**src/rtl/fifo_pkg.sv**
```systemverilog
// Shared definitions for the width-converting FIFOs (upsizing and downsizing).
//   DEFAULT_DATA_WIDTH : default byte width on the narrow side
//   DEFAULT_ADDR_WIDTH : default log2 of the word depth
//   BYTE_ORDER         : placement of the earlier byte inside a wide word
package fifo_pkg;

   localparam int DEFAULT_DATA_WIDTH = 8;
   localparam int DEFAULT_ADDR_WIDTH = 3;

   typedef enum logic {
      BYTE_ORDER_LITTLE = 1'b0,  // earlier byte in the low half
      BYTE_ORDER_BIG    = 1'b1   // earlier byte in the high half
   } byte_order_t;

   localparam byte_order_t BYTE_ORDER = BYTE_ORDER_LITTLE;

   // True when a byte that opens a word (even byte address) belongs in the low lane.
   function automatic logic first_byte_low(input byte_order_t order);
      return (order == BYTE_ORDER_LITTLE);
   endfunction

endpackage

```
**src/rtl/fifo_upsize_ctrl.sv**
```systemverilog
// Pointer, count and flag control for the byte-in / word-out FIFO.
// Ports:
//   clk, reset : clock, synchronous active-high reset
//   wr, rd     : write (one byte) and read (one word = two bytes) requests
//   wr_ok      : write accepted this cycle (drives storage lane enables)
//   wr_ptr     : byte pointer, ADDR_WIDTH+1 bits
//   rd_ptr     : word pointer, ADDR_WIDTH bits
//   count      : stored byte count, 0 .. 2**(ADDR_WIDTH+1)
//   full       : count at byte capacity
//   empty      : fewer than two bytes stored (no complete word)
// Handshake: a write is taken when wr=1 and the FIFO is not full, or when a
// read is taken in the same cycle; a read is taken when rd=1 and empty=0.
// Requests that are not taken leave all state untouched.
module fifo_upsize_ctrl #(
   parameter int ADDR_WIDTH = 3
) (
   input  logic                  clk,
   input  logic                  reset,
   input  logic                  wr,
   input  logic                  rd,
   output logic                  wr_ok,
   output logic [ADDR_WIDTH:0]   wr_ptr,
   output logic [ADDR_WIDTH-1:0] rd_ptr,
   output logic [ADDR_WIDTH+1:0] count,
   output logic                  full,
   output logic                  empty
);

   localparam logic [ADDR_WIDTH+1:0] BYTE_DEPTH = (ADDR_WIDTH+2)'(2 ** (ADDR_WIDTH + 1));
   localparam logic [ADDR_WIDTH+1:0] CNT_ONE    = (ADDR_WIDTH+2)'(1);
   localparam logic [ADDR_WIDTH+1:0] CNT_TWO    = (ADDR_WIDTH+2)'(2);
   localparam logic [ADDR_WIDTH:0]   WP_ONE     = (ADDR_WIDTH+1)'(1);
   localparam logic [ADDR_WIDTH-1:0] RP_ONE     = ADDR_WIDTH'(1);

   logic rd_ok;

   // Flags come from the count register only, so they never see wr/rd.
   assign full  = (count == BYTE_DEPTH);
   assign empty = (count < CNT_TWO);

   assign rd_ok = rd & ~empty;
   // When full, a simultaneous read frees the slot the write lands in.
   assign wr_ok = wr & (~full | rd_ok);

   always_ff @(posedge clk) begin
      if (reset) begin
         wr_ptr <= '0;
         rd_ptr <= '0;
         count  <= '0;
      end else begin
         if (wr_ok) wr_ptr <= wr_ptr + WP_ONE;
         if (rd_ok) rd_ptr <= rd_ptr + RP_ONE;
         unique case ({wr_ok, rd_ok})
            2'b10:   count <= count + CNT_ONE;
            2'b01:   count <= count - CNT_TWO;
            2'b11:   count <= count - CNT_ONE;
            default: count <= count;
         endcase
      end
   end

endmodule

```
**src/rtl/fifo_upsize.sv**
```systemverilog
// Upsizing FIFO: accepts one DATA_WIDTH byte per write, returns one
// 2*DATA_WIDTH word per read, first-word-fall-through.
// Ports:
//   clk, reset : clock, synchronous active-high reset
//   wr, w_data : byte write request and data
//   rd         : word read request
//   r_data     : oldest complete word (undefined while empty=1)
//   full       : byte count equals 2**(ADDR_WIDTH+1)
//   empty      : no complete word stored
//   count      : stored byte count
// Storage is two byte lanes indexed by word address; the byte pointer's LSB
// picks the lane, so a word becomes readable once its second byte lands.
module fifo_upsize
   import fifo_pkg::*;
#(
   parameter int DATA_WIDTH = DEFAULT_DATA_WIDTH,
   parameter int ADDR_WIDTH = DEFAULT_ADDR_WIDTH
) (
   input  logic                    clk,
   input  logic                    reset,
   input  logic                    wr,
   input  logic [DATA_WIDTH-1:0]   w_data,
   input  logic                    rd,
   output logic [2*DATA_WIDTH-1:0] r_data,
   output logic                    full,
   output logic                    empty,
   output logic [ADDR_WIDTH+1:0]   count
);

   localparam int WORDS = 2 ** ADDR_WIDTH;

   logic                  wr_ok;
   logic [ADDR_WIDTH:0]   wr_ptr;
   logic [ADDR_WIDTH-1:0] rd_ptr;
   logic [ADDR_WIDTH-1:0] wr_word;
   logic                  opens_word;
   logic                  lo_we;
   logic                  hi_we;

   logic [DATA_WIDTH-1:0] lane_lo [WORDS];
   logic [DATA_WIDTH-1:0] lane_hi [WORDS];

   fifo_upsize_ctrl #(
      .ADDR_WIDTH(ADDR_WIDTH)
   ) u_ctrl (
      .clk   (clk),
      .reset (reset),
      .wr    (wr),
      .rd    (rd),
      .wr_ok (wr_ok),
      .wr_ptr(wr_ptr),
      .rd_ptr(rd_ptr),
      .count (count),
      .full  (full),
      .empty (empty)
   );

   assign wr_word    = wr_ptr[ADDR_WIDTH:1];
   assign opens_word = ~wr_ptr[0];

   // Lane choice: the byte that opens a word goes to the lane the byte order
   // reserves for the earlier byte; the closing byte takes the other lane.
   assign lo_we = wr_ok & (opens_word == first_byte_low(BYTE_ORDER));
   assign hi_we = wr_ok & (opens_word != first_byte_low(BYTE_ORDER));

   // Storage is deliberately not reset; pointers alone define validity.
   always_ff @(posedge clk) begin
      if (lo_we) lane_lo[wr_word] <= w_data;
      if (hi_we) lane_hi[wr_word] <= w_data;
   end

   assign r_data = {lane_hi[rd_ptr], lane_lo[rd_ptr]};

endmodule

```
**config.mk**
```make
export PLATFORM = asap7
export DESIGN_NAME = fifo_upsize
export DESIGN_NICKNAME = d
export VERILOG_FILES = /design/src/rtl/fifo_pkg.sv /design/src/rtl/fifo_upsize_ctrl.sv /design/src/rtl/fifo_upsize.sv
export SDC_FILE = /design/constraint.sdc
export NUM_CORES = 1
export LEC_CHECK = 0
export BUFFER_PORTS_ARGS = -buffer_cell BUFx4_ASAP7_75t_R
export CAP_MARGIN = 20
export CORE_MARGIN = 2
export CORE_UTILIZATION = 40
export CORNER = TC
export CTS_CLUSTER_SIZE = 16
export DETAILED_ROUTE_END_ITERATION = 8
export GPL_ROUTABILITY_DRIVEN = 0
export SYNTH_ARGS = -nofsm -noshare
export SYNTH_HDL_FRONTEND = slang
export SYNTH_SLANG_ARGS = --single-unit
```
**constraint.sdc**
```tcl
# times in ps, capacitances in fF
create_clock -name clk -period 370 [get_ports clk]
set_clock_uncertainty 5 [all_clocks]
set_input_delay 55.5 -clock clk [delete_from_list [all_inputs] [get_ports clk]]
set_output_delay 55.5 -clock clk [all_outputs]
set_load 1 [all_outputs]
```
==> impl_metrics.json, run 1 <==
{
  "status": "finished, violations left",
  "violations": "negative setup slack",
  "slew_violations": 0,
  "rsz0062_at_grt": "yes",
  "final_common_cell": "DFFHQNx1",
  "synth.yosys.seq_area_share": 0.400,
  "area_growth_pct": 10.0,
  "m2_length_um": 979,
  "worst_hold_slack_ps": 8.76,
  "multi_input_area_sq_um": 51.0,
  "end_kind": "primary output",
  "final_nets": 834,
  "synth-main-ff-cell": "DFFHQNx1",
  "drt_wl_total_um": 2140,
  "path_class": "flip-flop to primary output",
  "finalCritPeriodShare": 1.04,
  "root_buffer": "BUFx4",
  "vias": 6799,
  "synth_top_area_frac": 0.400,
  "drc": 0,
  "clock_path_buffers": 2,
  "leakage_nw": 107,
  "rows": 59,
  "power_switching_share": 0.289,
  "port_buffers": 34,
  "crit_required_ps": 310,
  "grt_pass1_wl_um": 3310,
  "vias_per_cell": 7.14,
  "clk_pin_slew_ps": 15,
  "syn_inst": 801,
  "postSynthAreaPerCell_sq_um": 0.130,
  "drt_iter0_drc": 150,
  "place_ws_ps": 46.0,
  "top_usage_layer": "M2",
  "cts_buffers": 17,
  "register_area_sq_um": 41.7,
  "most-common-layout-cells": "141 x DFFHQNx1, 119 x NAND2x1, 96 x OA21x2",
  "worst-path-max-fanout": 6,
  "die_area_sq_um": 405,
  "min_period_ps": 384,
  "use_m4": 0.0164,
  "synth_seq_cells": 143,
  "grt.total_usage": 0.0641,
  "switching_power_w": 0.000524,
  "tightest_slew_ps": 139,
  "netlist_top_cells_area": "DFFHQNx1 40%, NAND2x1 11%, OA21x2 9.4%, AO21x1 6.4%, OA211x2 5.7%",
  "synth-warning-count": 1,
  "final.setup.worst_slack_ps": -13.8,
  "netlist_area_sq_um": 104,
  "dieHeight_um": 20.1,
  "ys_types": 38,
  "max_slew_margin": 0.566,
  "cts-htree-levels": 4,
  "async_flop_share": 0,
  "cts_tree": "built",
  "min_path_type": "input port to flip-flop",
  "overflow": 0,
  "io_pins": 35,
  "grt_max_degree": 28,
  "start_kind": "flip-flop",
  "cap_violations": 0,
  "grt_use_m2": 0.158,
  "pwr-share-clk": 0.266,
  "diodes": 0,
  "place_hpwl_um": 1310,
  "synth_fp_nets": 814,
  "fmax_mhz": 2610,
  "grt_util_m3": 0.122,
  "die_w_um": 20.1,
  "insertion_delay_ps": 84,
  "core_area_sq_um": 255,
  "critPathArrivalTime_ps": 323,
  "dr.pass1.iters": 3,
  "drive_above_1_share": 0.373,
  "p_int_w": 0.00129,
  "fill_cells": 1310,
  "dr_wl_m3_um": 991,
  "avgRoutedWirePerCell_um": 2.25,
  "setup_viol": 16,
  "timing.final.hold_violations": 0,
  "p_comb_frac": 0.377,
  "seqPwrFrac": 0.357,
  "clock_sinks": 143,
  "wl_m4_um": 133,
  "ir_worst_vdd_v": 0.00557,
  "synth_top_area_cell": "DFFHQNx1",
  "start_util": 0.408,
  "grt_pass1_vias": 6090,
  "powerDensity_mw_per_mm2": 15800,
  "drtAntennaViolNets": 0
}
==> path summary, 6_finish.rpt <==
kind                                     start                 endpoint  slack [ps]  cells past startpoint
setup / recovery                     flip-flop               r_data[12]         -14                      6
hold / removal                       w_data[5]  lane_hi[0][5]$_DFFE_PP_           9                      2
setup reg to reg  u_ctrl.count[2]$_SDFFE_PP0P_  lane_lo[7][6]$_DFFE_PP_          49                      6
hold reg to reg        lane_hi[5][1]$_DFFE_PP_  lane_hi[5][1]$_DFFE_PP_          61                      2
==> area by class of cell <==
| cell class | count | area share |
|---|---|---|
| Inverter | 65 | 0.0261 |
| Sequential cell | 143 | 0.364 |
| Clock inverter | 4 | 0.00318 |
| Clock buffer | 28 | 0.0470 |
| Timing Repair Buffer | 75 | 0.0840 |
| Multi-Input combinational cell | 519 | 0.446 |
| Tap cell | 118 | 0.0300 |
==> worst max-delay path, stage by stage (launching register included) <==
cell	delay [ps]
DFFHQNx2	65
BUFx6f	29
BUFx4	35
OA211x2	33
OR3x1	34
OA21x2	22
BUFx6f	17
==> power groups by stage <==
stage	clock, W	combinational (W)	sequential [W]
final	0.000483	0.000684	0.000648
after detailed placement	0	0.000605	0.000657
after floorplan	0	0.000501	0.000651
after global routing	0.000503	0.000716	0.000652
after global placement	0	0.000606	0.000658
after CTS	0.000488	0.000685	0.000648
==> sequential cells by signal, summed over array words and instances (netlist names), named ones only <==
| signal | flops |
|---|---|
| u_ctrl.wr_ptr | 4 |
| lane_lo | 64 |
| u_ctrl.rd_ptr | 3 |
| u_ctrl.count | 5 |
| lane_hi | 64 |
==> synthesized netlist by cell type, types with 3 or more instances <==
cell      count
DFFHQNx1    143
AOI21x1       5
BUFx2        31
NOR2x1       54
OA211x2      51
AND4x1        7
AND3x1        6
BUFx4f        3
BUFx12f       6
AND2x2        6
XNOR2x2       4
NAND2x1     128
OA21x2       96
AO21x1       76
OR4x1         6
BUFx3         3
OR4x2         3
OR3x1        23
BUFx8         3
INVx1        63
OR2x2        18
OAI21x1      19
BUFx6f       28
==> kinds of logic (layout without fill, tap and decap cells) <==
group	count (synthesis)	in the layout	share of synthesized area
xor gates and xnor gates	5	5	0.00770
and+or+nand+nor	259	259	0.224
DFF	143	143	0.400
adders and majority gates	1	1	0.00196
AOI/OAI and AO/OA	254	254	0.252
buffers and inverters	139	172	0.115
==> repair_timing <==
item | in CTS | in global routing
endpoints found under the setup margin | 16 | 16
gates resized for setup | 68 | 3
setup buffers | 5 | 0
endpoints found under the hold margin | 3 | 0
gates cloned | 8 | 1
hold buffers | 3 | 0
pin swaps | 16 | 3
==> per-stage QoR <==
step | utilization | instance area (sq um) | cells | TNS [ps] | power, W
after floorplan | - | 104 | 801 | 0 | 0.00115
after global placement | 0.408 | 104 | 903 | 0 | 0.00126
after detailed placement | 0.408 | 104 | 903 | 0 | 0.00126
after CTS | 0.448 | 114 | 951 | -166 | 0.00182
after global routing | 0.448 | 115 | 952 | -331 | 0.00187
final | 0.448 | 115 | 952 | -165 | 0.00182
==> per-layer routing <==
layer  share of wire  vias up
M1                 -     2703
M2              0.46     3805
M3              0.46      255
M4             0.062       36
M5             0.018        0
M6                 0        0
M7                 0        -
(Power assumes the default switching activity.)
==> run 2, diff against run 1 <==
SKIP_CTS_REPAIR_TIMING = 1   (was default)
==> run 2 against run 1 <==
  * Critical path type unchanged
  * Critical endpoint is now r_data[5]
  * Clock-buffer cell count did not move
  * The flow still finishes with violations (negative setup slack)
  * Fmax fell by 1.2%
  * Utilization barely moved
==> impl_metrics.json, run 2 (synthesis gave the netlist of run 1 again) <==
{
  "status": "finished, violations left",
  "violations": "negative setup slack",
  "start_kind": "flip-flop",
  "vias": 6713,
  "ir_worst_vdd_v": 0.00531,
  "worst-path-max-fanout": 8,
  "final.setup.worst_slack_ps": -18.5,
  "dr_wl_m3_um": 992,
  "rr_worst_depth": 6,
  "drt_iter0_drc": 178,
  "area_growth_pct": 9.98,
  "cap_violations": 0,
  "timing.final.hold_violations": 0,
  "max_slew_margin": 0.567,
  "io_pins": 35,
  "grt_max_degree": 65,
  "start_util": 0.408,
  "cts-htree-levels": 4,
  "critPathArrivalTime_ps": 328,
  "m2_length_um": 948,
  "cts_tree": "built",
  "avgRoutedWirePerCell_um": 2.23,
  "overflow": 0,
  "grt_pass1_wl_um": 3100,
  "clock_path_buffers": 2,
  "setup_viol": 16,
  "die_area_sq_um": 405,
  "finalCritPeriodShare": 1.05,
  "rsz0062_at_grt": "yes",
  "crit_required_ps": 310,
  "die_w_um": 20.1,
  "hold_depth": 2,
  "fin_total_pwr_w": 0.00181,
  "clock_sinks": 143,
  "wl_m4_um": 147,
  "slew_violations": 0,
  "tightest_slew_ps": 138,
  "powerDensity_mw_per_mm2": 15800,
  "vias_per_cell": 7.06,
  "clk_pin_slew_ps": 16,
  "grt.total_usage": 0.0591,
  "cts_buffers": 17,
  "final_nets": 833,
  "end_kind": "primary output",
  "largest_registers": "lane_hi x64, lane_lo x64, u_ctrl.count x5",
  "grt_pass1_vias": 5874,
  "fill_cells": 1302,
  "most-common-layout-cells": "141 x DFFHQNx1, 121 x NAND2x1, 96 x OA21x2",
  "drt_wl_total_um": 2120,
  "leakage_nw": 107,
  "drive_above_1_share": 0.370,
  "min_period_ps": 389,
  "drtAntennaViolNets": 0,
  "path_class": "flip-flop to primary output",
  "insertion_delay_ps": 85,
  "diodes": 0,
  "root_buffer": "BUFx4",
  "drc": 0,
  "core_area_sq_um": 255,
  "min_path_type": "input port to flip-flop",
  "postPlaceCellArea_sq_um": 104,
  "final_common_cell": "DFFHQNx1",
  "dieHeight_um": 20.1,
  "worst_hold_slack_ps": 8.50,
  "rows": 59,
  "dr.pass1.iters": 4,
  "port_buffers": 34,
  "fin_area_sq_um": 115,
  "fmax_mhz": 2570,
  "tns_ps": -221,
  "place_hpwl_um": 1310
}
run 2: cell count changes in the layout (fill, tap and decap cells not counted), moves of 2 or more:
cell / change
BUFx3: +2
BUFx6f: -2
NAND2x1: +2
NAND2x2: -2
run 2: metrics by stage:
step | utilization | cells | setup WS (ps)
6_report | 0.448 | 951 | -18.5
5_1_grt | 0.448 | 951 | -29.5
4_1_cts | 0.431 | 935 | -45.6
3_5_place_dp | 0.408 | 903 | 46.0
3_3_place_gp | 0.408 | 903 | 49.1
2_1_floorplan | - | 801 | 34.4
run 2: area by class of cell:
class | instances | area (sq um) | area share
Tap cell | 118 | 3.44 | 0.0300
Clock inverter | 4 | 0.365 | 0.00318
Inverter | 65 | 3.02 | 0.0263
Timing Repair Buffer | 74 | 9.68 | 0.0845
Clock buffer | 28 | 5.38 | 0.0470
Multi-Input combinational cell | 519 | 50.9 | 0.445
Sequential cell | 143 | 41.7 | 0.364
run 2: worst paths after layout:
check	from	endpoint	slack, ps
min	w_data[5]	lane_hi[0][5]$_DFFE_PP_	8
max reg2reg	u_ctrl.count[2]$_SDFFE_PP0P_	lane_lo[7][6]$_DFFE_PP_	47
max	flip-flop	r_data[5]	-19
min reg2reg	lane_hi[5][0]$_DFFE_PP_	lane_hi[5][0]$_DFFE_PP_	60
run 2: critical path, stage by stage, from the launching register on:
cell and delay [ps]:
DFFHQNx2 65, BUFx12f 27, INVx8 15, BUFx6f 18, NAND2x1 6, OA211x2 34, OR3x1 30, OA21x2 21
BUFx6f 18
run 2: per-layer routing:
layer | up-vias | global-route usage | part of all wire
M4 | 41 | 0.0163 | 0.069
M5 | 0 | 0.0148 | 0.017
M7 | - | 0 | 0
M2 | 3710 | 0.146 | 0.45
M6 | 0 | 0 | 0
M3 | 261 | 0.111 | 0.47
M1 | 2701 | - | -
run 2: power breakdown:
part	leakage [nW]	switching, W	internal (W)
registers	32.2	0.0000642	0.000583
logic	66.9	0.000274	0.000408
clock network	8.33	0.000183	0.000300
==> run 3, diff against run 2 <==
--- a/config.mk
+++ b/config.mk
@@ -8,4 +8,5 @@
 export BUFFER_PORTS_ARGS = -buffer_cell BUFx4_ASAP7_75t_R
 export CAP_MARGIN = 20
+export CORE_ASPECT_RATIO = 0.5
 export CORE_MARGIN = 2
 export CORE_UTILIZATION = 40
--- a/constraint.sdc
+++ b/constraint.sdc
@@ -4,3 +4,3 @@
 set_input_delay 55.5 -clock clk [delete_from_list [all_inputs] [get_ports clk]]
 set_output_delay 55.5 -clock clk [all_outputs]
-set_load 1 [all_outputs]
+set_load 5 [all_outputs]
==> run 3 against run 2 <==
  * The run still ends with negative setup slack unresolved
  * Non-clock buffer count decreased by 13
  * Fmax is 0.75% lower
  * Clock power up 27%
  * Utilization down 0.37 points
  * Sequential power is 0.8% higher
  * Final area is 2.3% lower
  * Total power is 7.9% higher
  * Combinational power up 0.6%
  * Hold slack worse by 3.8 ps
  * Global-route usage up 0.21 points
  * Critical path type unchanged
==> impl_metrics.json, run 3 (synthesis gave the netlist of run 1 again) <==
{
  "dp.cells": 865,
  "grt_pass1_vias": 5995,
  "drt_wl_total_um": 2130,
  "powerDensity_mw_per_mm2": 17500,
  "cts_tree": "built",
  "rows": 41,
  "vias_per_cell": 7.73,
  "tightest_slew_ps": 151,
  "path_class": "flip-flop to primary output",
  "fmax_mhz": 2550,
  "worst-path-max-fanout": 38,
  "final_nets": 820,
  "port_buffers": 34,
  "cts_buffers": 17,
  "leakage_nw": 103,
  "io_pins": 35,
  "root_buffer": "BUFx8",
  "largest_registers": "lane_hi x64, lane_lo x64, u_ctrl.count x5",
  "clock_sinks": 143,
  "finalCritPeriodShare": 1.06,
  "dr.pass1.iters": 3,
  "start_util": 0.414,
  "final_common_cell": "DFFHQNx1",
  "min_path_type": "input port to flip-flop",
  "rsz0062_at_grt": "yes",
  "clk_pin_slew_ps": 13,
  "grt.total_usage": 0.0613,
  "ir_worst_vdd_v": 0.00585,
  "min_period_ps": 391,
  "worst_hold_slack_ps": 4.70,
  "end_kind": "primary output",
  "cts-htree-levels": 4,
  "cap_violations": 0,
  "drt_iter0_drc": 179,
  "final.setup.worst_slack_ps": -21.5,
  "die_w_um": 26.8,
  "timing.final.hold_violations": 0,
  "drtAntennaViolNets": 0,
  "core_area_sq_um": 252,
  "final_cells": 900,
  "slew_violations": 0,
  "die_area_sq_um": 413,
  "place_hpwl_um": 1340,
  "diodes": 0,
  "most-common-layout-cells": "141 x DFFHQNx1, 126 x NAND2x1, 96 x OA21x2",
  "drive_above_1_share": 0.351,
  "critPathArrivalTime_ps": 331,
  "clock_path_buffers": 2,
  "vias": 6956,
  "drc": 0,
  "grt_max_degree": 41,
  "status": "finished, violations left",
  "fin_total_pwr_w": 0.00196,
  "grt_pass1_wl_um": 3240,
  "start_kind": "flip-flop",
  "insertion_delay_ps": 81,
  "crit_required_ps": 310,
  "dieHeight_um": 15.4,
  "max_slew_margin": 0.528,
  "violations": "negative setup slack",
  "area_growth_pct": 7.45,
  "overflow": 0,
  "avgRoutedWirePerCell_um": 2.37,
  "setup_viol": 16
}
-- run 3: cell count changes in the layout (fill, tap and decap cells not counted), moves of 3 or more --
cell	previous run	this run
BUFx10	19	9
BUFx12f	8	1
BUFx16f	2	16
BUFx2	4	1
BUFx3	21	17
BUFx4	25	30
BUFx4f	6	2
BUFx6f	15	7
NAND2x1	121	126
NAND2x2	8	3
-- run 3: per-layer routing --
layer / GRT usage / part of all wire / up-vias / wire length [um]
M7: 0 / 0 / - / 0
M6: 0 / 0 / 0 / 0
M5: 0.0148 / 0.018 / 0 / 38
M4: 0.0183 / 0.082 / 45 / 175
M3: 0.108 / 0.44 / 340 / 933
M2: 0.158 / 0.46 / 3898 / 984
M1: - / - / 2673 / -
-- run 3: power by group --
part	internal (W)	switching, W
logic	0.000371	0.000315
clock network	0.000410	0.000206
registers	0.000585	0.0000674
-- run 3: path summary, 6_finish.rpt --
kind | startpoint | to | slack (ps) | cells after the start
worst max-delay path | flip-flop | r_data[15] | -21 | 6
worst min-delay path | reset | u_ctrl.wr_ptr[3]$_SDFFE_PP0P_ | 5 | 3
worst max register to register | u_ctrl.count[1]$_SDFFE_PP0P_ | u_ctrl.count[2]$_SDFFE_PP0P_ | 21 | 8
worst min register to register | lane_hi[5][0]$_DFFE_PP_ | lane_hi[5][0]$_DFFE_PP_ | 60 | 2
-- run 3: per-stage QoR --
stage | util | area [sq um] | TNS (ps) | setup slack (ps)
floorplan | - | 104 | 0 | 28.5
global placement | 0.410 | 103 | 0 | 30.5
detailed placement | 0.410 | 103 | 0 | 22.8
CTS | 0.440 | 111 | -565 | -38.0
global route | 0.445 | 112 | -390 | -31.1
finish | 0.445 | 112 | -226 | -21.5
-- run 3: critical path, stage by stage (launching register included) --
cell and delay [ps]:
DFFHQNx2 66, BUFx10 38, NAND2x1 12, OA211x2 41, OR3x1 32, OA21x2 20
BUFx4 30
-- run 3: cell type report --
type / count / area, sq um
Clock buffer: 25 / 7.09
Clock inverter: 5 / 0.423
Fill cell: 1220 / 140
Inverter: 65 / 2.89
Multi-Input combinational cell: 519 / 50.6
Sequential cell: 143 / 41.7
Tap cell: 82 / 2.39
Timing Repair Buffer: 61 / 6.75
